The PDK used here is IHP SG13G2 with a modified .lib file: the timing, capacitance and power values were changed, while the .lef, .gds and wire RC files are unchanged. All results below are for the modified .lib, and differ from what the original PDK gives.

[src/rtl/cpu_req_arbiter.sv]
// Round-robin arbiter sharing the CPU request FIFO between NUM_REQ requesters,
// with an in-order tag queue that steers returned burst words back to their owner.
module cpu_req_arbiter #(
    parameter int DATA_WIDTH = 32,
    parameter int NUM_REQ    = 4,
    parameter int MAX_WORDS  = 8,
    parameter int TAG_DEPTH  = 4,
    parameter int LEN_W      = 4
) (
    input  logic                          clk,
    input  logic                          rst,
    input  logic [NUM_REQ-1:0]            req_valid,
    input  logic [NUM_REQ*DATA_WIDTH-1:0] req_data,
    output logic [NUM_REQ-1:0]            req_ready,
    output logic [DATA_WIDTH-1:0]         req_fifo_data_in,
    output logic                          req_fifo_enq,
    input  logic                          req_fifo_wrfull,
    input  logic [DATA_WIDTH-1:0]         read_fifo_data_out,
    output logic                          read_fifo_deq,
    input  logic                          read_fifo_rdempty,
    output logic [NUM_REQ-1:0]            rsp_valid,
    output logic [DATA_WIDTH-1:0]         rsp_data,
    output logic                          rsp_last,
    input  logic [NUM_REQ-1:0]            rsp_ready,
    output logic [$clog2(TAG_DEPTH):0]    outstanding,
    output logic                          err_orphan
);
    localparam int ID_W  = $clog2(NUM_REQ);
    localparam int PTR_W = $clog2(TAG_DEPTH);
    localparam int OCC_W = PTR_W + 1;

    // Handshake: a word moves only in a cycle where valid and ready are both 1;
    // valid never depends on ready, ready may depend on valid (combinational grant).

    logic [ID_W-1:0]       rr_ptr;
    logic [ID_W-1:0]       tag_id  [TAG_DEPTH];
    logic [LEN_W-1:0]      tag_len [TAG_DEPTH];
    logic [PTR_W-1:0]      wr_ptr;
    logic [PTR_W-1:0]      rd_ptr;
    logic [OCC_W-1:0]      occ;
    logic [LEN_W-1:0]      beat_cnt;

    logic [DATA_WIDTH-1:0] req_word [NUM_REQ];
    logic [ID_W:0]         cand;
    logic                  found;
    logic [ID_W-1:0]       win;
    logic [DATA_WIDTH-1:0] win_word;
    logic [LEN_W-1:0]      raw_len;
    logic [LEN_W-1:0]      win_len;
    logic                  tag_full;
    logic                  tag_empty;
    logic                  can_issue;
    logic                  push;
    logic                  pop;
    logic [ID_W-1:0]       hid;
    logic [LEN_W-1:0]      hlen;
    logic                  head_valid;

    for (genvar g = 0; g < NUM_REQ; g++) begin : g_word
        assign req_word[g] = req_data[g*DATA_WIDTH +: DATA_WIDTH];
    end

    assign tag_full  = (occ == OCC_W'(TAG_DEPTH));
    assign tag_empty = (occ == '0);
    assign can_issue = !rst && !req_fifo_wrfull && !tag_full;

    // Search starts at rr_ptr and wraps modulo NUM_REQ.
    always_comb begin
        cand     = '0;
        found    = 1'b0;
        win      = '0;
        win_word = '0;
        for (int k = 0; k < NUM_REQ; k++) begin
            cand = {1'b0, rr_ptr} + (ID_W+1)'(k);
            if (cand >= (ID_W+1)'(NUM_REQ)) cand = cand - (ID_W+1)'(NUM_REQ);
            if (!found && req_valid[cand[ID_W-1:0]]) begin
                found    = 1'b1;
                win      = cand[ID_W-1:0];
                win_word = req_word[cand[ID_W-1:0]];
            end
        end
    end

    assign raw_len = win_word[DATA_WIDTH-1 -: LEN_W];

    always_comb begin
        win_len = raw_len;
        if (raw_len == '0)                    win_len = LEN_W'(1);
        else if (raw_len > LEN_W'(MAX_WORDS)) win_len = LEN_W'(MAX_WORDS);
    end

    assign push = can_issue && found;

    always_comb begin
        req_ready = '0;
        if (push) req_ready[win] = 1'b1;
    end

    assign req_fifo_enq     = push;
    assign req_fifo_data_in = win_word;

    assign hid        = tag_id[rd_ptr];
    assign hlen       = tag_len[rd_ptr];
    assign head_valid = !rst && !tag_empty && !read_fifo_rdempty;

    always_comb begin
        rsp_valid = '0;
        if (head_valid) rsp_valid[hid] = 1'b1;
    end

    assign rsp_last      = head_valid && (beat_cnt == hlen - LEN_W'(1));
    assign read_fifo_deq = head_valid && rsp_ready[hid];
    assign pop           = read_fifo_deq && rsp_last;
    assign rsp_data      = read_fifo_data_out;
    assign outstanding   = occ;

    always_ff @(posedge clk) begin
        if (rst) begin
            rr_ptr     <= '0;
            wr_ptr     <= '0;
            rd_ptr     <= '0;
            occ        <= '0;
            beat_cnt   <= '0;
            err_orphan <= 1'b0;
        end else begin
            if (push) begin
                tag_id[wr_ptr]  <= win;
                tag_len[wr_ptr] <= win_len;
                wr_ptr          <= wr_ptr + PTR_W'(1);
                rr_ptr          <= (win == ID_W'(NUM_REQ-1)) ? '0 : win + ID_W'(1);
            end
            if (read_fifo_deq) beat_cnt <= rsp_last ? '0 : beat_cnt + LEN_W'(1);
            if (pop) rd_ptr <= rd_ptr + PTR_W'(1);
            case ({push, pop})
                2'b10:   occ <= occ + OCC_W'(1);
                2'b01:   occ <= occ - OCC_W'(1);
                default: occ <= occ;
            endcase
            // Data with nothing outstanding can't be steered; it stays in the FIFO.
            if (tag_empty && !read_fifo_rdempty) err_orphan <= 1'b1;
        end
    end
endmodule

[config.mk]
export PLATFORM = ihp-sg13g2
export DESIGN_NAME = cpu_req_arbiter
export DESIGN_NICKNAME = d
export VERILOG_FILES = /design/src/rtl/cpu_req_arbiter.sv
export SDC_FILE = /design/constraint.sdc
export NUM_CORES = 1
export LEC_CHECK = 0
export BUFFER_PORTS_ARGS = -buffer_cell sg13g2_buf_2
export CAP_MARGIN = 20
export CORE_ASPECT_RATIO = 1.75
export CORE_MARGIN = 22
export CORE_UTILIZATION = 53
export DETAILED_ROUTE_END_ITERATION = 7
export GPL_ROUTABILITY_DRIVEN = 0
export HOLD_SLACK_MARGIN = 0.05
export LIB_FILES = /design/modified/sg13g2_stdcell_typ_1p20V_25C.lib
export PLACE_DENSITY_LB_ADDON = 0.05
export SYNTH_ARGS = -nofsm -noshare
export SYNTH_HDL_FRONTEND = slang
export SYNTH_SLANG_ARGS = --single-unit
[constraint.sdc]
create_clock -name clk -period 7.3 [get_ports clk]
set_input_delay 2.19 -clock clk [delete_from_list [all_inputs] [get_ports clk]]
set_output_delay 2.19 -clock clk [all_outputs]
set_load 0.05 [all_outputs]
[ihp-sg13g2_excerpts/config.mk]
# Some lines of ihp-sg13g2/config.mk
# A value set with ?= is a default, which the design's own settings replace.
export DONT_USE_CELLS += \
sg13g2_lgcp_1 \
sg13g2_sighold \
sg13g2_slgcp_1 \
sg13g2_dfrbp_2
export IO_PLACER_V ?= Metal2
export IO_PLACER_H ?= Metal3
export CORE_MARGIN ?= 17.5
export PLACE_DENSITY ?= 0.65
export MIN_ROUTING_LAYER    ?= Metal2
export MAX_ROUTING_LAYER    ?= Metal5
[ihp-sg13g2_excerpts/tech.lef]
# Some lines of ihp-sg13g2/lef/sg13g2_tech.lef
LAYER Metal2
  TYPE ROUTING ;
  DIRECTION VERTICAL ;
  PITCH 0.48 ;
  WIDTH 0.20 ;
END Metal2
LAYER Metal3
  TYPE ROUTING ;
  DIRECTION HORIZONTAL ;
  PITCH 0.42 ;
  WIDTH 0.20 ;
END Metal3
LAYER Metal4
  TYPE ROUTING ;
  DIRECTION VERTICAL ;
  PITCH 0.48 ;
  WIDTH 0.20 ;
END Metal4
LAYER Metal5
  TYPE ROUTING ;
  DIRECTION HORIZONTAL ;
  PITCH 0.42 ;
  WIDTH 0.20 ;
END Metal5
# Some lines of ihp-sg13g2/lef/sg13g2_stdcell.lef
SITE CoreSite
  CLASS CORE ;
  SIZE 0.48 BY 3.78 ;
END CoreSite
[ihp-sg13g2_excerpts/setRC.tcl]
# Some lines of ihp-sg13g2/setRC.tcl
# kohm/um and pF/um, for estimates until the routed wires are extracted.
set_layer_rc -layer Metal2 -resistance 2.53519E-03 -capacitance 1.69121E-04
set_layer_rc -layer Metal3 -resistance 1.54329E-03 -capacitance 1.82832E-04
set_layer_rc -layer Metal4 -resistance 6.31424E-04 -capacitance 1.66454E-04
set_layer_rc -layer Metal5 -resistance 6.84051E-04 -capacitance 8.57431E-05
set_wire_rc -signal -resistance 2.07259E-03 -capacitance 1.73072E-04
set_wire_rc -clock -resistance 2.48603E-03 -capacitance 1.44812E-04
[ihp-sg13g2_excerpts/modified/cells.lib]
/* modified .lib: these are not the original PDK's values */
/* An excerpt, not the whole library; the values are the modified ones that the flow read. It holds,
   for a selection of cell families, the type with the most instances after synthesis (run 1). It
   also covers part of the worst setup path after synthesis (run 1). Some of that path's arcs have
   their delay table, with only the index points near the path's slews and loads. Of an arc's
   conditions, only those that set its delay on the path are kept. The other tables are samples, cut
   to their first index points. Everything else is left out. */
/* /design/modified/sg13g2_stdcell_typ_1p20V_25C.lib (modified) */
library (sg13g2_stdcell_typ_1p20V_25C) {
  delay_model : table_lookup;
  capacitive_load_unit (1,pf);
  leakage_power_unit : "1pW";
  time_unit : "1ns";
  voltage_unit : "1V";
  input_threshold_pct_fall : 50;
  input_threshold_pct_rise : 50;
  nom_voltage : 1.2;
  output_threshold_pct_fall : 50;
  output_threshold_pct_rise : 50;
  slew_lower_threshold_pct_fall : 20;
  slew_lower_threshold_pct_rise : 20;
  slew_upper_threshold_pct_fall : 80;
  slew_upper_threshold_pct_rise : 80;
  power_lut_template (POWER_7x7ds1) {
    variable_1 : input_transition_time;
    variable_2 : total_output_net_capacitance;
  }
  lu_table_template (TIMING_DELAY_7x7ds1) {
    variable_1 : input_net_transition;
    variable_2 : total_output_net_capacitance;
  }
  power_lut_template (passive_POWER_7x1ds1) {
    variable_1 : input_transition_time;
  }
  cell (sg13g2_a22oi_1) {
    area : 10.8486;
    cell_leakage_power : 119.424;
    pin (Y) {
      direction : "output";
      function : "!((A1*A2)+(B1*B2))";
      timing () {
        related_pin : "B1";
        timing_sense : negative_unate;
        timing_type : combinational;
        when : "(A1 * !A2)";
        cell_fall (TIMING_DELAY_7x7ds1) {
          index_1 ("0.0186, 0.0966, 0.174, 0.3294");
          index_2 ("0.001, 0.0234, 0.039");
          values ( \
            "0.0601129, 0.20276, 0.300556", \
            "0.0995631, 0.259756, 0.358692", \
            "0.123547, 0.308075, 0.411628", \
            "0.155988, 0.387251, 0.503563" \
          );
        }
      }
      internal_power () {
        related_pin : "B2";
        rise_power (POWER_7x7ds1) {
          index_1 ("0.0186, 0.0966");
          index_2 ("0.001, 0.0234");
          values ( \
            "0.00276063, 0.00302131", \
            "0.00247813, 0.00278008" \
          );
        }
      }
    }
    pin (A1) {
      direction : "input";
      capacitance : 0.00328983;
      rise_capacitance : 0.0032654;
      fall_capacitance : 0.00331425;
    }
    pin (A2) {
      direction : "input";
      capacitance : 0.00328143;
      rise_capacitance : 0.00333588;
      fall_capacitance : 0.00322699;
    }
    pin (B1) {
      direction : "input";
      capacitance : 0.00322014;
      rise_capacitance : 0.00336555;
      fall_capacitance : 0.00307474;
    }
    pin (B2) {
      direction : "input";
      capacitance : 0.00319631;
      rise_capacitance : 0.00326352;
      fall_capacitance : 0.00312912;
    }
  }
  cell (sg13g2_and2_1) {
    area : 9.072;
    cell_leakage_power : 123.849;
    pin (X) {
      direction : "output";
      function : "(A*B)";
      timing () {
        related_pin : "B";
        timing_sense : positive_unate;
        timing_type : combinational;
        cell_fall (TIMING_DELAY_7x7ds1) {
          index_1 ("0.0966, 0.174");
          index_2 ("0.001, 0.0234, 0.039");
          values ( \
            "0.165522, 0.263529, 0.323364", \
            "0.205465, 0.305764, 0.365803" \
          );
        }
      }
    }
    pin (A) {
      direction : "input";
      capacitance : 0.0030765;
      rise_capacitance : 0.00307869;
      fall_capacitance : 0.0030743;
    }
    pin (B) {
      direction : "input";
      capacitance : 0.00306871;
      rise_capacitance : 0.00313329;
      fall_capacitance : 0.00300412;
    }
  }
  cell (sg13g2_buf_1) {
    area : 7.2576;
    cell_leakage_power : 60.6744;
    pin (X) {
      direction : "output";
      function : "A";
    }
    pin (A) {
      direction : "input";
      capacitance : 0.00187861;
      rise_capacitance : 0.00190297;
      fall_capacitance : 0.00185426;
    }
  }
  cell (sg13g2_buf_2) {
    area : 9.072;
    pin (X) {
      direction : "output";
      function : "A";
      timing () {
        related_pin : "A";
        timing_sense : positive_unate;
        timing_type : combinational;
        cell_rise (TIMING_DELAY_7x7ds1) {
          index_1 ("0.0186, 0.0966, 0.174");
          index_2 ("0.001, 0.0468");
          values ( \
            "0.0751315, 0.169111", \
            "0.125301, 0.220729", \
            "0.157762, 0.255175" \
          );
        }
      }
    }
    pin (A) {
      direction : "input";
      capacitance : 0.00217399;
      rise_capacitance : 0.00221029;
      fall_capacitance : 0.00213768;
    }
  }
  cell (sg13g2_buf_4) {
    area : 14.5152;
    pin (X) {
      direction : "output";
      function : "A";
      timing () {
        related_pin : "A";
        timing_sense : positive_unate;
        timing_type : combinational;
        cell_rise (TIMING_DELAY_7x7ds1) {
          index_1 ("0.0186, 0.0966, 0.174");
          index_2 ("0.001, 0.0936");
          values ( \
            "0.094956, 0.196272", \
            "0.150833, 0.253734", \
            "0.190372, 0.296588" \
          );
        }
      }
    }
    pin (A) {
      direction : "input";
      capacitance : 0.00307278;
      rise_capacitance : 0.00320314;
      fall_capacitance : 0.00294244;
    }
  }
  cell (sg13g2_dfrbpq_1) {
    area : 48.9888;
    cell_leakage_power : 566.673;
    pin (Q) {
      direction : "output";
      function : "IQ";
      timing () {
        related_pin : "CLK";
        timing_sense : non_unate;
        timing_type : rising_edge;
        cell_rise (TIMING_DELAY_7x7ds1) {
          index_1 ("0.0186, 0.0966");
          index_2 ("0.001, 0.0234, 0.039");
          values ( \
            "0.24072, 0.341196, 0.407903", \
            "0.29858, 0.399941, 0.466826" \
          );
        }
      }
    }
    pin (CLK) {
      direction : "input";
      capacitance : 0.0025758;
      rise_capacitance : 0.0027615;
      fall_capacitance : 0.00235916;
      internal_power () {
        rise_power (passive_POWER_7x1ds1) {
          index_1 ("0.0186, 0.0966, 0.174");
          values ( \
            "0.00729089, 0.00703593, 0.00705335" \
          );
        }
      }
    }
    pin (D) {
      direction : "input";
      capacitance : 0.00132025;
      rise_capacitance : 0.00131086;
      fall_capacitance : 0.00132964;
    }
    pin (RESET_B) {
      direction : "input";
      capacitance : 0.00473059;
      rise_capacitance : 0.00473983;
      fall_capacitance : 0.00472289;
    }
    ff (IQ,IQN) {
      clear : "RESET_B'";
      clocked_on : "CLK";
      next_state : "D";
    }
  }
  cell (sg13g2_inv_1) {
    area : 5.4432;
    cell_leakage_power : 49.7725;
    pin (Y) {
      direction : "output";
      function : "!(A)";
      timing () {
        related_pin : "A";
        timing_sense : negative_unate;
        timing_type : combinational;
        cell_rise (TIMING_DELAY_7x7ds1) {
          index_1 ("0.0186, 0.0966");
          index_2 ("0.001, 0.0234");
          values ( \
            "0.0304358, 0.125647", \
            "0.0589534, 0.188521" \
          );
        }
      }
    }
    pin (A) {
      direction : "input";
      capacitance : 0.00278143;
      rise_capacitance : 0.00283162;
      fall_capacitance : 0.00273124;
    }
  }
  cell (sg13g2_mux2_1) {
    area : 18.144;
    cell_leakage_power : 133.023;
    pin (X) {
      direction : "output";
      function : "(!S*A0)+(S*A1)";
      timing () {
        related_pin : "A0";
        timing_sense : positive_unate;
        timing_type : combinational;
        cell_rise (TIMING_DELAY_7x7ds1) {
          index_1 ("0.0186, 0.0966, 0.174");
          index_2 ("0.001, 0.0234");
          values ( \
            "0.116644, 0.220909", \
            "0.169077, 0.273834", \
            "0.204757, 0.310833" \
          );
        }
      }
      internal_power () {
        related_pin : "S";
        rise_power (POWER_7x7ds1) {
          index_1 ("0.0186, 0.0966, 0.174");
          index_2 ("0.001, 0.0234, 0.039");
          values ( \
            "0.00971214, 0.0101194, 0.0101488", \
            "0.00961441, 0.010001, 0.0100635", \
            "0.00958103, 0.00989186, 0.00995777" \
          );
        }
      }
    }
    pin (A0) {
      direction : "input";
      capacitance : 0.00347569;
      rise_capacitance : 0.00352876;
      fall_capacitance : 0.0034226;
    }
    pin (A1) {
      direction : "input";
      capacitance : 0.00360576;
      rise_capacitance : 0.00365862;
      fall_capacitance : 0.0035529;
    }
    pin (S) {
      direction : "input";
      capacitance : 0.00631289;
      rise_capacitance : 0.00637074;
      fall_capacitance : 0.00625504;
    }
  }
  cell (sg13g2_nand2_1) {
    area : 7.2576;
    cell_leakage_power : 86.9328;
    pin (Y) {
      direction : "output";
      function : "!(A*B)";
      timing () {
        related_pin : "A";
        timing_sense : negative_unate;
        timing_type : combinational;
        cell_rise (TIMING_DELAY_7x7ds1) {
          index_1 ("0.0186, 0.0966");
          index_2 ("0.001, 0.0234, 0.039");
          values ( \
            "0.0247626, 0.0946777, 0.141805", \
            "0.0476391, 0.141169, 0.189977" \
          );
        }
      }
    }
    pin (A) {
      direction : "input";
      capacitance : 0.00337654;
      rise_capacitance : 0.00342534;
      fall_capacitance : 0.00332774;
    }
    pin (B) {
      direction : "input";
      capacitance : 0.0034844;
      rise_capacitance : 0.00362236;
      fall_capacitance : 0.00334643;
    }
  }
  cell (sg13g2_nor2_1) {
    area : 7.2576;
    cell_leakage_power : 57.2172;
    pin (Y) {
      direction : "output";
      function : "!(A+B)";
    }
    pin (A) {
      direction : "input";
      capacitance : 0.003588;
      rise_capacitance : 0.00355437;
      fall_capacitance : 0.00362163;
    }
    pin (B) {
      direction : "input";
      capacitance : 0.00344449;
      rise_capacitance : 0.00353147;
      fall_capacitance : 0.0033575;
    }
  }
  cell (sg13g2_nor2b_1) {
    area : 9.072;
    pin (Y) {
      direction : "output";
      function : "!(A+!B_N)";
      timing () {
        related_pin : "B_N";
        timing_sense : positive_unate;
        timing_type : combinational;
        cell_rise (TIMING_DELAY_7x7ds1) {
          index_1 ("0.0186, 0.0966, 0.174");
          index_2 ("0.001, 0.0234");
          values ( \
            "0.13156, 0.371854", \
            "0.192935, 0.433683", \
            "0.23239, 0.473469" \
          );
        }
      }
    }
    pin (A) {
      direction : "input";
      capacitance : 0.00344971;
      rise_capacitance : 0.00353691;
      fall_capacitance : 0.0033625;
    }
    pin (B_N) {
      direction : "input";
      capacitance : 0.0026738;
      rise_capacitance : 0.00270943;
      fall_capacitance : 0.00263817;
    }
  }
  cell (sg13g2_o21ai_1) {
    area : 9.072;
    cell_leakage_power : 75.984;
    pin (Y) {
      direction : "output";
      function : "!((A1+A2)*B1)";
      timing () {
        related_pin : "A2";
        timing_sense : negative_unate;
        timing_type : combinational;
        cell_rise (TIMING_DELAY_7x7ds1) {
          index_1 ("0.0966, 0.174");
          index_2 ("0.001, 0.0234, 0.039");
          values ( \
            "0.155578, 0.446026, 0.636697", \
            "0.192119, 0.507627, 0.699074" \
          );
        }
      }
    }
    pin (A1) {
      direction : "input";
      capacitance : 0.00364127;
      rise_capacitance : 0.00374131;
      fall_capacitance : 0.00354123;
    }
    pin (A2) {
      direction : "input";
      capacitance : 0.00360785;
      rise_capacitance : 0.00380974;
      fall_capacitance : 0.00340595;
    }
    pin (B1) {
      direction : "input";
      capacitance : 0.0034664;
      rise_capacitance : 0.00356359;
      fall_capacitance : 0.00336921;
    }
  }
  cell (sg13g2_or2_1) {
    area : 9.072;
    cell_leakage_power : 128.682;
    pin (X) {
      direction : "output";
      function : "(A+B)";
      timing () {
        related_pin : "A";
        timing_sense : positive_unate;
        timing_type : combinational;
        cell_rise (TIMING_DELAY_7x7ds1) {
          index_1 ("0.0186, 0.0966");
          index_2 ("0.001, 0.0234");
          values ( \
            "0.074404, 0.16149", \
            "0.12346, 0.211237" \
          );
        }
      }
    }
    pin (A) {
      direction : "input";
      capacitance : 0.00232062;
      rise_capacitance : 0.00231174;
      fall_capacitance : 0.0023295;
    }
    pin (B) {
      direction : "input";
      capacitance : 0.00215929;
      rise_capacitance : 0.00220802;
      fall_capacitance : 0.00211055;
    }
  }
  cell (sg13g2_tiehi) {
    area : 7.2576;
    cell_leakage_power : 62.7114;
    pin (L_HI) {
      direction : "output";
      function : "1";
    }
  }
  cell (sg13g2_xnor2_1) {
    area : 14.5152;
    cell_leakage_power : 175.29;
    pin (Y) {
      direction : "output";
      function : "!(A^B)";
      timing () {
        related_pin : "A";
        timing_sense : non_unate;
        timing_type : combinational;
        cell_rise (TIMING_DELAY_7x7ds1) {
          index_1 ("0.0186, 0.0966, 0.174");
          index_2 ("0.001, 0.0234");
          values ( \
            "0.107704, 0.369102", \
            "0.162237, 0.432794", \
            "0.196113, 0.487807" \
          );
        }
      }
    }
    pin (A) {
      direction : "input";
      capacitance : 0.00640884;
      rise_capacitance : 0.00644668;
      fall_capacitance : 0.006371;
    }
    pin (B) {
      direction : "input";
      capacitance : 0.00580067;
      rise_capacitance : 0.00582496;
      fall_capacitance : 0.00577639;
    }
  }
}
The following results are with the modified .lib, not the original.
* Cells and area after synthesis (run 1), for the excerpt's cell types *
cells by type
  cell                           count  area of all instances (um2)
  inv_1                          66     359.3
  a22oi_1                        62     672.6
  buf_1                          51     370.1
  dfrbpq_1                       40     1959.6
  mux2_1                         36     653.2
  and2_1                         32     290.3
  nor2_1                         22     159.7
  buf_2                          21     190.5
  o21ai_1                        21     190.5
  nand2_1                        19     137.9
  buf_4                          9      130.6
  xnor2_1                        7      101.6
  nor2b_1                        5      45.4
  or2_1                          5      45.4
  tiehi                          1      7.3
  types not in the excerpt (23)  159    2231.7
  all cells                      556    7545.6

* Cell delays on the worst setup path before layout (run 1) *
No wires, ideal clock.

start of the path
  path type = input port to output port
  input arrival = 2.1900 ns

arcs
  cell      arc       edge in and out  input slew (ns)  load capacitance (pF)  arc delay (ns)  output arrival (ns)
  buf_2     A to X    rise to rise     0.0000           0.0191                 0.1003          2.2903
  nor2b_1   B_N to Y  rise to rise     0.0665           0.0104                 0.2698          2.5600
  a22oi_1   B1 to Y   rise to fall     0.1963           0.0034                 0.1488          2.7088
  o21ai_1   A2 to Y   fall to rise     0.1063           0.0022                 0.1760          2.8848
  buf_2     A to X    rise to rise     0.1273           0.0186                 0.1751          3.0599
  buf_4     A to X    rise to rise     0.0707           0.0310                 0.1654          3.2253
  buf_4     A to X    rise to rise     0.0661           0.0337                 0.1650          3.3904
  a22oi_1   B1 to Y   rise to fall     0.0692           0.0027                 0.0976          3.4880
  inv_1     A to Y    fall to rise     0.0794           0.0031                 0.0642          3.5521
  a221oi_1  C1 to Y   rise to fall     0.0496           0.0030                 0.0620          3.6141
  and2_1    B to X    fall to fall     0.1118           0.0030                 0.1821          3.7962
  a21oi_1   B1 to Y   fall to rise     0.0420           0.0500                 0.5245          4.3206

at the end point
  arrival time = 4.3206 ns
  required time = 5.1100 ns
  setup slack = 0.7894 ns

The following results are with the modified .lib, not the original.
==> results.ini, run 1 <==
[worst_setup_path]
end_kind = output pin
worstReg2RegEnd = tag_len[3][0]
path_cells = buf_2, buf_1, nor2b_1, o21ai_1, o21ai_1, buf_1, buf_1, a22oi_1, inv_1, a221oi_1, and2_1, a21oi_1, buf_2
cp_max_fo = 8
reg2reg_slack_ns = 3.95
r2r.worst_path.cells = 12
critPathKind = primary input to output pin
worstPathArrival_ns = 4.73
regToRegStartpoint = rr_ptr[0]
crit_slowest_cell = buf_1
crit_path_frequent_cell = buf_1
required_ns = 5.11
start_kind = primary input
cp_num_buf_inv = 6
cp_top_family = buffers and inverters
max_stage_delay_ns = 0.34

[sta]
fin_crit_sh = 0.948
finalCriticalPeriod_ns = 6.92
worstMarginPinSlew_ns = 0.580
finalSetupViolCount = 0
timing.setup.tns_ns = 0
drv_slew = 0
drv_fanout = 0
fmax_mhz = 145
skew_ns = 0.00424
hold_viol = 0
grt_setup_unrepaired = no
slew_headroom = 0.769

[cells_and_area]
n_fill_cell = 729
finalNonFillerCells = 765
drive_gt1_frac = 0.277
num_antenna_cells = 0
area.growth.synth_to_final_pct = 23.0
layout_common_cells = 188 x buf_2, 66 x inv_1, 63 x buf_1
final_common_cell = buf_2
layout.nets = 939

[synth]
ys_seq_area_frac = 0.260
synthTopCellsByArea = dfrbpq_1 26%, a221oi_1 11%, a22oi_1 8.9%, mux2_1 8.7%, buf_1 4.9%
syn_inst = 556
synth_top_area_cell = dfrbpq_1
ys_types = 38
synthFlopType = dfrbpq_1
synth_top_area_share = 0.260
ys_ff_latch = 40
syn-cell-area_um2 = 7550
synth_area_per_cell_um2 = 13.6
synth.yosys.warnings = 1

[job]
cap_violations = 0

[floorplanning]
core-area_um2 = 13900
initial_core_util = 0.543
rows = 41
die_w_um = 134
fp.dieH_um = 202
die-area_um2 = 27100
io_pins = 251
tap_cells = 0

[drt]
dr.pass1.iters = 5
drtIter0Drc = 331
dr_wl_metal4_um = 927
routedWlPerCell_um = 29.3
wl_metal2_mm = 11.6
drc = 0
route.metal3.wl_mm = 9.82
top_layer_used = Metal5
avgViaCountPerCell = 6.28
routed-via-count = 4805
drt.antenna.violating_nets = 0
wl_mm = 22.4

[clocking]
postCtsSetupRepairBufs = 0
cts_sinks = 40
cts-buffers-inserted = 9
htreeDepth = 3
path_clk_slew_ns = 0.03
cts_tree = done
clk_path_buf_depth = 2
ctsResizeCount = 0
clk_latency_ns = 0.23
cts.hold.buffers_added = 0
cts-root-buf = buf_8

[global_route]
overflow = 0
antenna_found_initial = 0
grt_first_pass_wirelength_mm = 33.6
grt_max_degree = 9
grt_pass1_vias = 4864
gr-usage-all-layers = 0.111

[placement]
portBuffers = 186
post-place-cells = 756
dp_hpwl_mm = 19.4

[run_status]
status = finished, final reports clean

[power]
leakagePower_nw = 330
peakVddDrop_uv = 1050
pwr_density_cell_nw_per_um2 = 74.5

[hold_path]
hp-class = flip-flop to flip-flop
min_to = tag_id[2][1]
hold_path.startpoint = tag_id[2][1]
whs_path_depth = 2

==> report_power, final <==
group / switching, mW / total (mW) / internal (mW)
Sequential: 0.0138 / 0.239 / 0.225
Clock: 0.0496 / 0.137 / 0.0872
Combinational: 0.192 / 0.316 / 0.123
==> synthesized netlist by cell type, types with 7 or more instances <==
master	instances
inv_1	66
a22oi_1	62
a221oi_1	58
buf_1	51
a21oi_1	40
dfrbpq_1	40
mux2_1	36
and2_1	32
nor2_1	22
buf_2	21
o21ai_1	21
nand2_1	19
buf_4	9
buf_8	8
mux4_1	7
xnor2_1	7
==> worst max path at each step <==
stage	from	endpoint	slack [ns]	cells past startpoint
2_1_floorplan	req_valid[3]	req_fifo_data_in[0]	0.79	12
3_3_place_gp	req_valid[2]	req_fifo_data_in[3]	0.51	13
3_5_place_dp	req_valid[2]	req_fifo_data_in[21]	0.43	13
4_1_cts	req_valid[2]	req_fifo_data_in[21]	0.41	13
5_1_grt	req_valid[2]	req_fifo_data_in[3]	0.14	13
6_report	req_valid[2]	req_fifo_data_in[3]	0.38	13
==> through the flow <==
| step | instance area [µm²] | hold slack (ns) | total power, mW | util | worst slack [ns] |
|---|---|---|---|---|---|
| after floorplan | 7830 | 0.422 | 0.483 | - | 0.789 |
| after global placement | 9070 | 0.437 | 0.548 | 0.652 | 0.512 |
| after detailed placement | 9070 | 0.454 | 0.554 | 0.652 | 0.427 |
| after CTS | 9280 | 0.470 | 0.694 | 0.667 | 0.415 |
| after global routing | 9280 | 0.496 | 0.729 | 0.667 | 0.140 |
| final | 9280 | 0.467 | 0.692 | 0.667 | 0.380 |
==> tightest hold or removal path, stage by stage, from the launching register on <==
cell	delay [ns]
dfrbpq_1	0.28
nand2_1	0.05
o21ai_1	0.07
==> per-layer routing <==
| metal | vias up | track usage |
|---|---|---|
| Metal1 | 2400 | - |
| Metal2 | 2199 | 0.280 |
| Metal3 | 202 | 0.173 |
| Metal4 | 4 | 0.00289 |
| Metal5 | - | 0 |
==> layout make-up <==
cell class / instances / area, µm² / share of cell area
Clock buffer: 9 / 212 / 0.0229
Inverter: 67 / 367 / 0.0395
Multi-Input combinational cell: 358 / 4290 / 0.462
Sequential cell: 40 / 1960 / 0.211
Tie cell: 40 / 290 / 0.0313
Timing Repair Buffer: 251 / 2160 / 0.233
==> registers in the layout, summed over array words and instances, names as in the netlist, named ones only <==
name,count
wr_ptr,2
rd_ptr,2
beat_cnt,4
err_orphan,1
tag_len,16
tag_id,8
outstanding,3
rr_ptr,2
==> cell families after synthesis <==
family / share of synthesized area
other: 0.000962
DFF: 0.260
AOI/OAI and AO/OA: 0.276
and+or+nand+nor: 0.146
muxes: 0.127
buffers and inverters: 0.171
xor gates and xnor gates: 0.0192
(Power assumes the default switching activity.)
==> run 2, diff against run 1 <==
PLACE_DENSITY = 0.93   (was not set)
PLACE_DENSITY_LB_ADDON = not set   (was 0.05)
The following results are with the modified .lib, not the original.
==> results.ini, run 2 (same netlist as run 1, synthesis figures left out) <==
[sta]
fmax_mhz = 142  ; was 145 MHz
finalCriticalPeriod_ns = 7.03  ; was 6.92 ns
slew_headroom = 0.756  ; was 0.769
timing.setup.tns_ns = 0  ; unchanged
worstMarginPinSlew_ns = 0.611  ; was 0.580 ns
drv_fanout = 0  ; unchanged
fin_hold_ws_ns = 0.483  ; was 0.467 ns
hold_viol = 0  ; unchanged
drv_slew = 0  ; unchanged
grt_setup_unrepaired = no  ; unchanged
fin_crit_sh = 0.963  ; was 0.948
skew_ns = 0.00324  ; was 0.00424 ns
finalSetupViolCount = 0  ; unchanged

[cells_and_area]
n_fill_cell = 687  ; was 729
largest_reg_flops = 16  ; unchanged
largestRegisters = tag_len (16), tag_id (8), beat_cnt (4)  ; unchanged
finalCoreUtilization = 0.669  ; was 0.667
layout.nets = 940  ; was 939
regMostFlops = tag_len  ; unchanged
drive_gt1_frac = 0.286  ; was 0.277
design_area_um2 = 9300  ; was 9280 µm²
num_antenna_cells = 0  ; unchanged
area.growth.synth_to_final_pct = 23.2  ; was 23.0%
final_common_cell = buf_2  ; unchanged
layout_common_cells = 195 x buf_2, 66 x inv_1, 62 x a22oi_1  ; was 188 x buf_2, 66 x inv_1, 63 x buf_1

[placement]
portBuffers = 186  ; unchanged
placed_cell_area_um2 = 9090  ; was 9070 µm²
dp_hpwl_mm = 18.3  ; was 19.4 mm

[clocking]
clk_path_buf_depth = 2  ; unchanged
cts_tree = done  ; unchanged
ctsResizeCount = 0  ; unchanged
cts_sinks = 40  ; unchanged
cts-root-buf = buf_8  ; unchanged
postCtsSetupRepairBufs = 0  ; unchanged
path_clk_slew_ns = 0.04  ; was 0.03 ns
htreeDepth = 3  ; unchanged
cts-buffers-inserted = 9  ; unchanged
cts.hold.buffers_added = 0  ; unchanged
clk_latency_ns = 0.23  ; about the same

[drt]
drc = 0  ; unchanged
dr_wl_metal4_mm = 1.44  ; was 927 µm
routed-via-count = 4983  ; was 4805
routedWlPerCell_um = 28.0  ; was 29.3 µm
dr.pass1.iters = 4  ; was 5
route.metal3.wl_mm = 9.72  ; was 9.82 mm
avgViaCountPerCell = 6.51  ; was 6.28
drt.antenna.violating_nets = 0  ; unchanged
wl_metal2_mm = 10.2  ; was 11.6 mm
wl_mm = 21.4  ; was 22.4 mm
drtIter0Drc = 368  ; was 331

[global_route]
grt_max_degree = 9  ; unchanged
overflow = 0  ; unchanged
grt_first_pass_wirelength_mm = 31.9  ; was 33.6 mm
gr-usage-all-layers = 0.105  ; was 0.111
grt_pass1_vias = 4608  ; was 4864
antenna_found_initial = 0  ; unchanged

[run_status]
status = finished, final reports clean  ; unchanged

[worst_setup_path]
critPathKind = primary input to output pin  ; unchanged
critPathLaunch = req_valid[2]  ; unchanged
path_cells = buf_2, buf_1, nor2b_1, o21ai_1, o21ai_1, buf_2, buf_1, buf_1, a22oi_1, inv_1, a221oi_1, and2_1, a21oi_1, buf_2  ; was buf_2, buf_1, nor2b_1, o21ai_1, o21ai_1, buf_1, buf_1, a22oi_1, inv_1, a221oi_1, and2_1, a21oi_1, buf_2
crit_slowest_cell = nor2b_1  ; was buf_1
worstPathArrival_ns = 4.84  ; was 4.73 ns
cp_num_buf_inv = 7  ; was 6
max_stage_delay_ns = 0.33  ; was 0.34 ns
cp_max_fo = 8  ; unchanged
end_kind = output pin  ; unchanged
required_ns = 5.11  ; about the same
regToRegStartpoint = rr_ptr[0]  ; unchanged
start_kind = primary input  ; unchanged
cp_top_family = buffers and inverters  ; unchanged

[floorplanning]
die-area_um2 = 27100  ; unchanged
die_w_um = 134  ; unchanged
tap_cells = 0  ; unchanged
io_pins = 251  ; unchanged
core-area_um2 = 13900  ; unchanged
rows = 41  ; unchanged
fp.dieH_um = 202  ; unchanged
initial_core_util = 0.543  ; unchanged

[power]
peakVddDrop_uv = 661  ; was 1050 µV
power_switching_mw = 0.261  ; was 0.255 mW
pwr_density_cell_nw_per_um2 = 75.1  ; was 74.5 nW/µm²
fin_total_pwr_mw = 0.698  ; was 0.692 mW
switching_share = 0.374  ; was 0.369
clkPwrFrac = 0.199  ; was 0.198
power_frac_comb = 0.457  ; was 0.456
leakagePower_nw = 335  ; was 330 nW
p_int_mw = 0.437  ; was 0.436 mW
p_seq_frac = 0.344  ; was 0.345

[hold_path]
hp-class = flip-flop to flip-flop  ; unchanged
hold_path.startpoint = tag_id[1][1]  ; was tag_id[2][1]

[job]
cap_violations = 0  ; unchanged

[run 2: metrics by stage]
step	std cells	setup WS, ns
2_1_floorplan	595	0.789
3_3_place_gp	757	0.496
3_5_place_dp	757	0.336
4_1_cts	766	0.330
5_1_grt	766	0.0900
6_report	766	0.269
[run 2: worst paths after layout]
path / end / slack (ns) / cells after the start
max: req_fifo_data_in[2] / 0.27 / 14
max reg2reg: tag_len[2][2] / 3.95 / 10
min reg2reg: tag_id[1][1] / 0.48 / 2
min: tag_id[1][1] / 0.48 / 2
[run 2: final cells by class]
class / count / area, µm² / share of cell area
multi-input cells: 358 / 4290 / 0.461
repair buffers: 252 / 2180 / 0.235
flip-flops and latches: 40 / 1960 / 0.211
inverters: 67 / 367 / 0.0394
tie cells: 40 / 290 / 0.0312
clock buffers: 9 / 212 / 0.0228
[run 2: worst min-delay path, stage by stage (launching register included)]
cell and delay, ns:
dfrbpq_1 0.30, nand2_1 0.06, o21ai_1 0.07
[run 2: metal layers]
metal / part of all wire / vias to the layer above / track usage
Metal2: 0.48 / 2262 / 0.264
Metal1: - / 2397 / -
Metal4: 0.067 / 4 / 0.00374
Metal3: 0.45 / 320 / 0.162
Metal5: 0.00047 / - / 0
[run 2: power groups by stage]
stage	registers [mW]	logic, mW	clock network [mW]
final	0.240	0.319	0.139
after global routing	0.242	0.342	0.148
after CTS	0.240	0.315	0.141
after detailed placement	0.243	0.314	0
after global placement	0.240	0.302	0
after floorplan	0.239	0.245	0
